## src/rtl/memory_access_sequencer.sv

```systemverilog
// Memory access sequencer: a Moore FSM that walks one load or store through the
// memory controller's mode sequence and reports completion, rd write-back or fault.
package memory_access_sequencer_pkg;

  typedef enum logic [1:0] {
    NOP           = 2'd0,
    LOAD          = 2'd1,
    STORE_PRELOAD = 2'd2,
    STORE         = 2'd3
  } MemoryMode_t;

endpackage

module memory_access_sequencer
  import memory_access_sequencer_pkg::*;
#(
  parameter bit FAULT_STICKY = 1'b1
) (
  input  logic        clock,
  input  logic        reset,
  input  logic        start,
  input  logic [6:0]  opcode,
  input  logic [2:0]  funct3In,
  input  logic        memoryUnalignedAccess,
  input  logic        memoryBadFunct3,
  output MemoryMode_t memoryMode,
  output logic [2:0]  funct3,
  output logic        busy,
  output logic        done,
  output logic        rdWriteEnable,
  output logic        fault,
  output logic [1:0]  faultCause
);

  localparam logic [6:0] OPC_LOAD  = 7'b0000011;
  localparam logic [6:0] OPC_STORE = 7'b0100011;

  typedef enum logic [2:0] {
    S_IDLE        = 3'd0,
    S_LOAD_READ   = 3'd1,
    S_LOAD_WB     = 3'd2,
    S_STORE_PRE   = 3'd3,
    S_STORE_WRITE = 3'd4,
    S_FAULT       = 3'd5
  } state_t;

  state_t     state_q;
  state_t     state_d;
  logic [2:0] funct3_q;
  logic [2:0] funct3_d;
  logic [1:0] fault_cause_q;
  logic [1:0] fault_cause_d;
  logic [1:0] err_cause_s;
  logic       err_s;

  // Bit 0 flags a misaligned address, bit 1 an unsupported access width.
  function automatic logic [1:0] encode_cause(input logic unaligned, input logic bad_funct3);
    return {bad_funct3, unaligned};
  endfunction

  assign err_cause_s = encode_cause(memoryUnalignedAccess, memoryBadFunct3);
  assign err_s       = |err_cause_s;

  // State register plus the captured funct3 and latched fault cause
  always_ff @(posedge clock or posedge reset) begin
    if (reset) begin
      state_q       <= S_IDLE;
      funct3_q      <= 3'd0;
      fault_cause_q <= 2'd0;
    end else begin
      state_q       <= state_d;
      funct3_q      <= funct3_d;
      fault_cause_q <= fault_cause_d;
    end
  end

  // Next-state logic; errors are only sampled before any write is committed
  always_comb begin
    state_d       = state_q;
    funct3_d      = funct3_q;
    fault_cause_d = fault_cause_q;
    case (state_q)
      S_IDLE: begin
        if (start && (opcode == OPC_LOAD)) begin
          state_d  = S_LOAD_READ;
          funct3_d = funct3In;
        end else if (start && (opcode == OPC_STORE)) begin
          state_d  = S_STORE_PRE;
          funct3_d = funct3In;
        end else begin
          state_d = S_IDLE;
        end
      end
      S_LOAD_READ: begin
        if (err_s) begin
          state_d       = S_FAULT;
          fault_cause_d = err_cause_s;
        end else begin
          state_d = S_LOAD_WB;
        end
      end
      S_LOAD_WB: begin
        state_d = S_IDLE;
      end
      S_STORE_PRE: begin
        if (err_s) begin
          state_d       = S_FAULT;
          fault_cause_d = err_cause_s;
        end else begin
          state_d = S_STORE_WRITE;
        end
      end
      S_STORE_WRITE: begin
        state_d = S_IDLE;
      end
      S_FAULT: begin
        if (FAULT_STICKY) begin
          state_d = S_FAULT;
        end else begin
          state_d = S_IDLE;
        end
      end
      default: begin
        state_d = S_IDLE;
      end
    endcase
  end

  // Moore output decode from the registered state only
  always_comb begin
    memoryMode    = NOP;
    busy          = 1'b1;
    done          = 1'b0;
    rdWriteEnable = 1'b0;
    fault         = 1'b0;
    case (state_q)
      S_IDLE: begin
        busy = 1'b0;
      end
      S_LOAD_READ: begin
        memoryMode = LOAD;
      end
      S_LOAD_WB: begin
        memoryMode    = LOAD;
        done          = 1'b1;
        rdWriteEnable = 1'b1;
      end
      S_STORE_PRE: begin
        memoryMode = STORE_PRELOAD;
      end
      S_STORE_WRITE: begin
        memoryMode = STORE;
        done       = 1'b1;
      end
      S_FAULT: begin
        fault = 1'b1;
      end
      default: begin
        busy = 1'b0;
      end
    endcase
  end

  assign funct3     = funct3_q;
  assign faultCause = fault_cause_q;

endmodule

```

## config.mk

```make
export PLATFORM = ihp-sg13g2
export DESIGN_NAME = memory_access_sequencer
export DESIGN_NICKNAME = d
export VERILOG_FILES = /design/src/rtl/memory_access_sequencer.sv
export SDC_FILE = /design/constraint.sdc
export NUM_CORES = 1
export LEC_CHECK = 0
export BUFFER_PORTS_ARGS = -buffer_cell sg13g2_buf_2
export CAP_MARGIN = 40
export CORE_AREA = 24 24 87 90
export DETAILED_ROUTE_END_ITERATION = 6
export DIE_AREA = 0 0 111 114
export PLACE_DENSITY = 0.49
export SLEW_MARGIN = 20
export SYNTH_ARGS = -nofsm -noshare
export SYNTH_HDL_FRONTEND = slang
export SYNTH_SLANG_ARGS = --single-unit
```

## constraint.sdc

```tcl
create_clock -name clock -period 1.4 [get_ports clock]
set_input_delay 0.07 -clock clock [delete_from_list [all_inputs] [get_ports clock]]
set_output_delay 0.07 -clock clock [all_outputs]
set_load 0.1 [all_outputs]
```

Word level (Yosys, flattened, before mapping). Cells that the tools add are included. Widths: inputs -> output; s select.

Register bits: 8. Word-level logic and storage cells: 33. Output and inout port bits: 11.

Eq/ne operators: 7. Muxes and demuxes: 12. Reductions and logical operators: 11.

Operator list (count): $pmux 3 s4 (1); $mux 3 (3); $reduce_or 2->1 (4); $eq 7x2->1 const B (1); $eq 7x6->1 const B (1); $eq 3x2->1 const B (2); $eq 3x3->1 const B (2); $pmux 2 s3 (1); $mux 1 (5); $reduce_or 5->1 (1); $mux 2 (2); $reduce_and 2->1 (2); $eq 3x1->1 const B (1); $logic_not 3->1 (1); $logic_and 1x1->1 (2); $reduce_bool 2->1 (1).

Depth between registers and ports, before layout. Gate-level depths: netlist of run 1.

Word-level depth: 5. Gate-level depth with buffers: 4. Depth with buffers taken out: 3.

Least setup slack after synthesis of run 1. Ideal clock, no wire load.

Path type: reg-to-output. Start point: register state_q[2]. End point: output memoryMode[0]. Data arrival time: 1.571 ns. Cell stages (with the launch flop): 5. Setup slack: -0.241 ns. Cell sequence: dfrbpq_1 -> buf_1 -> nand2b_1 -> a21oi_1 -> a21o_1.

Cells in the longest elaborated chain, start to end: 3.

RTL lines: start: declaration (RTL line 47) `state_t state_q;`; start signal: assignment (RTL line 71) `state_q <= state_d;`; $eq 3x2->1 / $eq 3x1->1 (equally long branches) (RTL line 136) `case (state_q)`; $reduce_or 2->1 (no line); $pmux 2 s3 (*) (RTL line 136); end: declaration (RTL line 26) `output MemoryMode_t memoryMode,`.

Mark *: on every way between the ends. The rest lies on a longest branch, timed or not.

Worst setup path after layout of run 1.
Start point: register state_q[2]. End point: output memoryMode[1].

Same word-level chain as after synthesis.

==> impl_summary.md, run 1 <==
STA
The achievable clock frequency is 0.875 GHz. At the pin with the least slew margin, the transition time is 0.228 ns. The number of failing hold endpoints at the final stage came to 0. Setup repair after global routing left no endpoint under its margin.

Setup violations remaining at the end of the flow were counted as 0. The max-fanout violation count is 0. The worst slew margin relative to its limit is 90.9%. Setup total negative slack on the finished layout was measured at 0 ns.

Clock skew on the completed layout was measured at 0.000264 ns. The number of pins exceeding their max-slew limit in the final report is 0. Counting I/O delays and the setup requirement, the final critical path takes 1.14 ns. After layout, the worst setup slack is between 0.2 and 0.3 ns.

The final critical path takes up 81.6% of the cycle.

Global route
In the global route stage, overall resource usage came out at ~2.2%. Entering global routing, the biggest net connects 9 pins. The number of antenna violations at the first check in global routing was 0. The number of global-route vias before repair is 430. The total congestion overflow after global routing is 0. The first global-routing pass estimated 2880 µm of wire.

Clock network
In this run the number of H-tree levels came out at 1. The TritonCTS sink count is 8. In this run, post-CTS hold repair placed 0 buffers. The root buffer cell chosen for the clock tree is sg13g2_buf_2. Post-CTS repair changed the size of 0 cells. TritonCTS built the clock tree. The clock insertion delay at the later pin of the skew report is ~0.15 ns. The clock tree buffer depth is 2.

After clock tree synthesis, the clock-pin slew on the worst setup and hold paths is 0.05 ns. The buffer count from post-CTS setup fixing is 0. Clock tree synthesis inserted a total of 3 buffers.

Logic synthesis
The gate count of the mapped netlist is 44. The leading area contributor after synthesis is sg13g2_dfrbpq_1. The leading register cell type out of synthesis is sg13g2_dfrbpq_1.

The yosys synthesis warning count is 1. The post-synthesis average cell area is 17.4 µm². The number of distinct library cells after synthesis is 18.

The sequential-to-total area share from yosys stat is 51.1%. By instance count, the leading cell after synthesis is sg13g2_dfrbpq_1. The number of nets in the synthesized netlist is 59. The number of synthesized register bits is 8. Ranked by total cell area, the synthesized netlist is headed by sg13g2_dfrbpq_1 51%, sg13g2_mux2_1 9.5%, sg13g2_a21oi_1 4.7%.

The mapped netlist covers 767 µm². In this run the biggest area consumer among cell types represents approximately half of the synthesized area. After synthesis, the most frequently instantiated cells are 8 x sg13g2_dfrbpq_1, 5 x sg13g2_nand2_1, 4 x sg13g2_a21oi_1, 4 x sg13g2_mux2_1.

Finish
The count of nets after finishing is 90. Once layout is complete, the utilization of the core stands at 27.2%. After filler insertion, the fill cell instance count of the layout stands at around 280. The repair_antennas step left the layout with diodes totalling 0.

The fraction of final layout cells with drive strength greater than 1 is 42.5%. Relative to the synthesized area, the layout overhead comes to 34.8%.

Power
In this run the static leakage power is 173 nW. The power density over the cells is 690 nW/µm². IR analysis of the VDD net gives a maximum drop of 1.34 mV.

Placed design
The HPWL reported at the end of detailed placement is around 1700 µm. The worst slack after detailed placement is between 0.4 and 0.5 ns. Routability-driven placement finished with a final weighted congestion of between 0.5 and 0.6. The count of input and output buffers is 25.

Worst setup path
By startpoint and endpoint, the worst setup path is classified as flop to output pin. Data on the critical path arrives at its endpoint at ~1.1 ns. The critical path goes through buf_1, nand2b_1, nand2b_1, o21ai_1, buf_2.

The worst setup path is launched from a flop. The setup slack of the most critical reg-to-reg path is around 0.43 ns. The critical path's largest stage delay is between 0.2 and 0.25 ns. The cell type with the highest occurrence count on the critical path is sg13g2_nand2b_1. The slowest cell on the critical path is sg13g2_dfrbpq_1. Of all nets on the critical path, the largest fanout is 6.

The nature of the critical path endpoint is an output pin. The required time of the critical path is ~1.3 ns.

Outcome
The flow ran to the end, and the final reports show no timing, DRC or antenna violations.

Min path
The class of the worst hold path is input port to flop.

Routing
For this block, the via count after detailed routing is 390. The first-pass iteration count of the detailed router is 2. For this block, the initial DRC count from the detailed router was 19.

In the detailed route, the total length drawn on Metal3 is around 1100 µm. For this block, wires on Metal2 add up to between 800 and 900 µm. The routed via count divided by cell count is 5.34. The detailed-route wire length per cell is 27.2 µm. After detailed routing, the number of remaining DRC violations is 0.

The detailed-route wire length is 1990 µm. The routed design uses 0 µm of Metal4 wire. The number of nets with antenna violations after routing is 0.

Die
26 I/O pins were placed. The initial core utilization is 20.2%. From bottom edge to top edge, the die measures 114 µm. The horizontal die dimension is roughly 110 µm. The cell row count is 16. The core region is roughly 3800 µm². Tap insertion was completed with 0 tapcells.

The overall die area is 12700 µm².

Flow run
The max-capacitance violation count is 0.
[cells by family (layout without fill, tap and decap cells)]
group | after synthesis | after routing | synth area share, %
buffers and inverters | 4 | 33 | 3.07
AOI/OAI and AO/OA | 8 | 8 | 10.4
DFF | 8 | 8 | 51.1
muxes | 4 | 4 | 9.46
and+or+nand+nor | 20 | 20 | 26.0
[sequential cells by signal, summed over array words and instances (netlist names)]
signal and count:
faultCause 2, state_q 3, funct3 3
[cell usage in the layout (no fill, tap or decap)]
| master | instances |
|---|---|
| sg13g2_or2_1 | 1 |
| sg13g2_nor2_1 | 3 |
| sg13g2_nand4_1 | 1 |
| sg13g2_buf_1 | 2 |
| sg13g2_a21oi_2 | 1 |
| sg13g2_a21o_1 | 2 |
| sg13g2_nand2b_1 | 3 |
| sg13g2_inv_1 | 3 |
| sg13g2_a21oi_1 | 3 |
| sg13g2_nor3_2 | 1 |
| sg13g2_nor4_2 | 1 |
| sg13g2_nand3b_1 | 2 |
| sg13g2_and3_1 | 1 |
| sg13g2_o21ai_1 | 2 |
| sg13g2_nand2_1 | 5 |
| sg13g2_nor3_1 | 1 |
| sg13g2_buf_2 | 28 |
| sg13g2_mux2_1 | 4 |
| sg13g2_nand3_1 | 1 |
| sg13g2_dfrbpq_1 | 8 |
[through the flow]
| stage | cell area [µm²] | hold slack, ns | instances | power, mW |
|---|---|---|---|---|
| after floorplan | 773 | 0.183 | 44 | 0.568 |
| after global placement | 1010 | 0.258 | 70 | 0.625 |
| after detailed placement | 1010 | 0.261 | 70 | 0.627 |
| after CTS | 1030 | 0.0911 | 73 | 0.721 |
| after global routing | 1030 | 0.0937 | 73 | 0.741 |
| final | 1030 | 0.0998 | 73 | 0.713 |
[layout make-up]
class	count	area (µm²)	area share, %
Sequential cell	8	392	37.9
Multi-Input combinational cell	32	357	34.6
Timing Repair Buffer	27	241	23.3
Clock buffer	3	27.2	2.63
Inverter	3	16.3	1.58
[path summary, 6_finish.rpt]
check,startpoint,endpoint,cells past startpoint
worst max-delay path,state_q[2],memoryMode[1],5
worst min-delay path,opcode[5],state_q[1],3
worst max register to register,state_q[1],funct3[1],4
worst min register to register,faultCause[1],faultCause[1],2
max in group asynchronous,reset,state_q[2],2
min in group asynchronous,reset,funct3[2],2
[critical path, delay by kind of cell (launching register included)]
family          cells  cell delay (ns)
compound gates      1             0.05
buf+inv             2             0.40
flops               1             0.24
simple gates        2             0.24
[power breakdown]
part | internal, mW | switching [mW] | total, mW
logic | 0.0523 | 0.190 | 0.242
registers | 0.363 | 0.0141 | 0.377
clock network | 0.0424 | 0.0514 | 0.0940
[routing by layer]
metal   vias up  part of all wire (%)  global-route usage, %
Metal3        0                    57                   4.40
Metal2      174                    43                   4.40
Metal4        0                     0                      0
Metal1      216                     -                      -
Metal5        -                     0                      0
Power figures use the tool's default switching activity.
==> run 2, diff against run 1 <==
Settings changed: PLACE_DENSITY 0.49 to 0.51.
Clock period 1.4 ns to 1.01 ns, I/O delays scaled along.
==> run 2 against run 1 <==
Compared with the run above:
- sequential power increased by 39%
- utilization increased by 2.0 points
- combinational power increased by 42%
- sequential share of layout area decreased by 2.4 points
- worst hold slack got worse by 0.019 ns
- global-route usage increased by 0.14 points
- worst setup slack got worse by 0.15 ns
- critical endpoint unchanged
- count of clock-buffer cells in the layout increased by 1
- clock power increased by 47%
- largest power group unchanged
==> impl_summary.md, run 2 (synthesis gave the netlist of run 1 again) <==
Clock network
The clock reaches the later pin of the worst-skew pair after 0.15 ns. The clock tree from TritonCTS is built. In this run the number of H-tree levels came out at 1. The clock tree buffer depth is 2. The clock buffer count from CTS is 3.

The cell chosen for the clock root is sg13g2_buf_2. The buffer count from post-CTS setup fixing is 0. The clock net in this run drives a total of 8 sinks. After clock tree synthesis, the clock-pin slew on the worst setup and hold paths is approximately 0.050 ns.

Global route
Entering global routing, the biggest net connects 9 pins. The global-route wire length before repair is 3090 µm. The number of global-route vias before repair is 463. The total congestion overflow after global routing is 0.

The number of antenna violations at the first check in global routing came to 0. Global routing consumed, over all layers together, 2.35% of the routing resources.

Finish
The relative area change from synthesis to final layout is 44.7%. The library cells used most frequently in the layout, excluding fill and tap cells, are 25 x sg13g2_buf_2, 7 x sg13g2_dfrbpq_1, 5 x sg13g2_nand2_1. The final-layout fill cell count is 273. The most frequent standard cell in the layout excluding fill and tap cells is sg13g2_buf_2. In the final layout, the share of cells above drive strength 1 is 46.7%. The finished cells cover 1110 µm². The count of nets after finishing is 91. The number of non-filler instances in the completed layout is 75. The share of the core filled with cells is 29.2%. Registers take 394 µm². The total inserted antenna cells is 0. In the final layout, the multi-input gates occupy 374 µm².

Worst setup path
The largest driver fanout on the critical path is 7. The critical path goes through nand2b_2, nand2b_1, o21ai_1, buf_8. At the worst endpoint, the required time is ~0.96 ns. In this run the critical register-to-register path is launched from state_q[0]. The largest individual stage delay along the critical path comes from the cell sg13g2_dfrbpq_1. The depth of the most critical reg-to-reg path is 3. STA classifies the critical path endpoint as an output pin. Data arrives at the worst endpoint at 0.86 ns.

The worst setup path is launched from a flop. In this run the worst setup path begins at state_q[1]. The worst register-to-register path ends at funct3[1].

The number of buffers and inverters on the critical path is 1. The worst setup path is of the flop to output pin kind. In this design, the stage delay of the slowest critical-path cell is 0.23 ns.

The setup slack of the most critical reg-to-reg path is 0.13 ns. The dominant delay contributor by cell family on the critical path is simple AND/OR/NAND/NOR gates.

STA
The number of pins exceeding their max-slew limit in the final report is 0. The number of failing hold endpoints at the final stage is 0. The max-fanout violation count was 0.

Counting I/O delays and the setup requirement, the final critical path takes 0.906 ns. The clock skew is 0.000653 ns. Measured against its own limit, the worst slew margin works out to 90.6%.

The number of setup violations in the final report is 0. The period utilization is 89.7%. For the pin with the worst max-slew slack, the measured transition is 0.235 ns.

Based on the critical path, the design can be clocked at up to 1.10 GHz. Setup repair after global routing left no endpoint under its margin.

Placed design
The number of placed instances, taps included, is between 70 and 80. The final estimated routing congestion in global placement is between 0.5 and 0.6. Summing all placed instances gives a cell area of 1020 µm². The count of buffers added on input and output ports is 25.

Routing
The total via count after detailed routing is 402. The number of nets with antenna violations after routing is 0. The routed via count divided by cell count is 5.36. The detailed-route wire length per cell is 27.6 µm. The residual DRC count is 0. Summed over all layers, the routed wires come to around 2100 µm.

For this run, the detailed router's first-pass iteration total came to 2. The first routing iteration left 16 violations.

Die
The floorplan step defined a core boundary enclosing 3800 µm². The horizontal die dimension is 111 µm. Pin placement for this block handled 26 I/O pins.

Tap insertion was completed with 0 tapcells. The overall die area is 12700 µm². The die height is 114 µm. The floorplan has 16 rows. Once the floorplan was initialized, standard cells occupied roughly 20% of the core.

Power
The power share of the clock group is 13.7%. The logic gate share of total power is 34.2%. The total power draw is 1.01 mW.

In this run the static leakage power is 172 nW. The share of total power dissipated in sequential elements is 52.1%. The switching portion of total power is 35.1%.

The total internal power is 0.653 mW. Across the VDD grid, the largest voltage drop is 3.80 mV. The power spent charging and discharging nets is 0.353 mW. The power density over the cells is 906 nW/µm².

Min path
The hold-critical path endpoint is state_q[1]. The startpoint of the most critical hold path is opcode[5]. The min-delay analysis places its worst path in the category input port to flop. The number of cells on the worst hold path is 3.

Outcome
The run finished with clean final reports.

Flow run
The tool flagged a number of max-cap violations equal to 0.
[run 2: final cells by class]
class                           instances  share of cell area (%)
Multi-Input combinational cell         32                    33.7
Sequential cell                         8                    35.5
Inverter                                3                    1.47
Timing Repair Buffer                   28                    26.3
Clock buffer                            4                    3.10
[run 2: power groups by stage]
stage                     Combinational (mW)  Sequential [mW]  Clock (mW)
after global routing                   0.362            0.529       0.160
after detailed placement               0.341            0.532           0
after global placement                 0.339            0.530           0
after CTS                              0.342            0.526       0.144
final                                  0.344            0.525       0.138
after floorplan                       0.0751            0.714           0
[run 2: metrics by stage]
stage | setup TNS [ns] | hold slack, ns | setup WS [ns]
floorplan | -0.649 | 0.164 | -0.263
global placement | 0 | 0.242 | 0.177
detailed placement | 0 | 0.239 | 0.126
global route | 0 | 0.0764 | 0.0117
CTS | 0 | 0.0728 | 0.00144
finish | 0 | 0.0812 | 0.104
[run 2: metal layers]
metal   GRT usage (%)  wire length, µm  vias up
Metal1              -                -      221
Metal2           4.74              923      181
Metal3           4.63             1150        0
Metal4              0                0        0
Metal5              0                0        -
[run 2: worst max path at each step]
| stage | end | cells after the start | slack [ns] |
|---|---|---|---|
| floorplan | rdWriteEnable | 2 | -0.26 |
| global placement | funct3[0] | 3 | 0.18 |
| detailed placement | funct3[1] | 3 | 0.13 |
| CTS | memoryMode[1] | 4 | 0.001 |
| global route | memoryMode[1] | 3 | 0.01 |
| finish | memoryMode[1] | 4 | 0.10 |
[run 2: tightest hold or removal path, cell delays in order]
cell and delay, ns:
sg13g2_buf_2 0.06, sg13g2_nand4_1 0.04, sg13g2_a21oi_1 0.05
[run 2: timing repair]
action | CTS | global route
hold buffers | 0 | 0
gates resized for setup | 0 | 8
setup endpoints to repair | 0 | 3
==> run 3, diff against run 2 <==
Settings changed: SETUP_SLACK_MARGIN from default to 0.4.
==> run 3 against run 2 <==
Compared with the run above:
- non-clock buffer count rose by 15
- combinational power rose by 19%
- global-route usage barely moved
- sequential power up 2%
- register-to-register slack better by 0.04 ns
- clock skew is 0.0026 ns higher
- total power grew 6.6%
- utilization grew 9.4 points
- cell area up 32%
- maximum frequency up 6.2%
- routed wire length is 4.3% higher
- largest power group unchanged
==> impl_summary.md, run 3 (synthesis gave the netlist of run 1 again) <==
Outcome
The flow ran to the end, and the final reports show no timing, DRC or antenna violations.

Placed design
After detailed placement, the design holds a cell count of 71. Timing analysis after detailed placement gives a worst setup slack of 0.144 ns. The wire-length estimate of the detail-placed layout is 1660 µm. The count of input and output buffers is 25. The congestion estimate from routability-driven global placement came to 0.519.

Power
Internal power comes to a little over 0.7 mW. For this design the total switching power over the nets is 0.353 mW. The power share of the clock group is about an eighth. The leakage power of the design is 158 nW. Net switching is 32.9% of the power. The logic gate share of total power is 38.0%. Registers are responsible for 49.9% of the overall power. Power spread over the standard cell area amounts to approximately 730 nW/µm².

The worst-case IR drop observed on VDD is 4.05 mV.

Die
The initial core utilization is 20.2%. The die height is 114 µm. The I/O pin total is 26. The core region is 3800 µm². The overall die area is between 10000 and 15000 µm².

For this floorplan the total number of well-tap instances is 0. The cell row count is 16. The horizontal die dimension is 111 µm.

Routing
The routed via count divided by cell count is 4.86. After detailed routing, the number of remaining DRC violations is 0. The detailed router placed 437 vias in this run. For this block, wires on Metal2 add up to between 1000 and 1500 µm. The number of DRC violations after detailed-routing iteration 0 is 16. The total length of routed Metal4 wires is 0 µm.

The highest metal layer with signal wires is Metal3. The detailed-route wire length is 2160 µm. After detailed routing, the average wire length per cell comes to between 20 and 25 µm. The routed design uses 966 µm of Metal3 wire.

Once detail routing completed, the nets flagged for antenna violations numbered 0. The pre-antenna-repair detailed-routing pass consisted of 2 iterations.

Finish
Cells with a size suffix above 1 make up 61.1% of the layout. Leaving out fill and tap cells, the most frequent cell in the layout is sg13g2_buf_2. The count of nets after finishing is roughly 110. The number of non-filler instances in the completed layout is 90. Compared with the post-synthesis result, the final layout area differs by 91.3%. The library cells used most frequently in the layout, excluding fill and tap cells, are 22 x sg13g2_buf_2, 10 x sg13g2_buf_8, 8 x sg13g2_buf_1. The number of antenna diodes in the final layout is 0.

STA
The final sum of negative setup slack is 0 ns. The max-fanout violation count is 0. The setup slack after layout is 0.157 ns.

The number of setup violations in the final report is 0. Static timing analysis puts the maximum clock frequency at 1.17 GHz. Setup repair after global routing could not meet its margin everywhere.

In the finished design, the share of the clock period the worst path needs comes to ~84%. The number of pins exceeding their max-slew limit in the final report is 0. For the pin with the worst max-slew slack, the measured transition is slightly above 0.2 ns. For the finished layout, the period the worst path requires is ~0.85 ns. The clock skew is about 0.0033 ns.

In this run the tightest slew margin relative to its limit is about nine tenths. Final hold analysis gives a worst-case slack of 0.0915 ns. The number of failing hold endpoints at the final stage came to 0.

Clock network
The TritonCTS sink count is 8. Counting along the longest clock path gives a buffer depth of 2. Clock-pin slew was measured on the worst setup and hold paths at around 0.05 ns. The clock tree from TritonCTS is built. The clock insertion delay at the later pin of the skew report is 0.15 ns.

The cell chosen for the clock root is sg13g2_buf_2. CTS built an H-tree with a depth of 1. The number of clock buffers added by TritonCTS is 3.

Min path
The min-delay analysis places its worst path in the category input port to flop.

Global route
The number of antenna violations at the first check in global routing is 0. The first global-routing pass estimated 3200 µm of wire. The pin count of the biggest net entering global routing is 9. The total congestion overflow after global routing is 0. In the global route stage, overall resource usage came out at 2.37%.

The number of global-route vias before repair is 504.

Worst setup path
Data on the critical path is required at its endpoint by 0.96 ns. STA classifies the critical path startpoint as a flop. The worst setup path is of the flop to output pin kind. The signal arrival time at the worst endpoint is around 0.8 ns. The nature of the critical path endpoint is an output pin. In this run the worst path has a maximum fanout of 4.

Flow run
Across the run, the number of max-cap violations was 0.
## run 3: repair_timing
item / in CTS / in global routing
hold buffers: 0 / 0
pin swaps: 4 / 6
resized for setup: 22 / 16
setup buffers: 10 / 5
endpoints found under the hold margin: 0 / 0
endpoints found under the setup margin: 19 / 15
## run 3: critical path: stages (launching register included)
cell and delay, ns:
sg13g2_dfrbpq_2 0.21, sg13g2_buf_1 0.09, sg13g2_buf_8 0.08, sg13g2_buf_8 0.07
sg13g2_nor3_2 0.08, sg13g2_buf_8 0.13
## run 3: power by group through the flow
| stage | Combinational (mW) | Sequential, mW | Clock [mW] |
|---|---|---|---|
| after floorplan | 0.0750 | 0.724 | 0 |
| after global placement | 0.339 | 0.539 | 0 |
| after detailed placement | 0.338 | 0.540 | 0 |
| after CTS | 0.384 | 0.536 | 0.136 |
| after global routing | 0.424 | 0.539 | 0.149 |
| final | 0.408 | 0.535 | 0.131 |
## run 3: worst paths after layout
path / slack, ns / depth (start not counted) / start / end
max: 0.16 / 5 / state_q[2] / rdWriteEnable
min: 0.09 / 2 / funct3In[0] / funct3[0]
max reg2reg: 0.17 / 5 / state_q[2] / funct3[1]
min reg2reg: 0.30 / 2 / faultCause[1] / faultCause[1]
max in group asynchronous: 0.71 / 2 / reset / state_q[1]
min in group asynchronous: 0.27 / 2 / reset / faultCause[0]
## run 3: layout make-up
cell class | count | area, µm²
fill | 258 | 2340
timing repair buffer | 43 | 622
sequential | 8 | 401
multi-input combinational | 32 | 392
clock buffer | 4 | 34.5
inverter | 3 | 18.1
## run 3: layer usage
metal   up-vias  track usage, %
Metal1      254               -
Metal2      183            5.24
Metal3        0            4.32
Metal4        0               0
Metal5        -               0
## run 3: stage by stage
stage	instance area [µm²]	power (mW)	utilization [%]
finish	1470	1.07	38.6
global route	1470	1.11	38.6
CTS	1270	1.06	33.4
detailed placement	1030	0.878	27.1
global placement	1030	0.878	27.1
floorplan	807	0.799	-
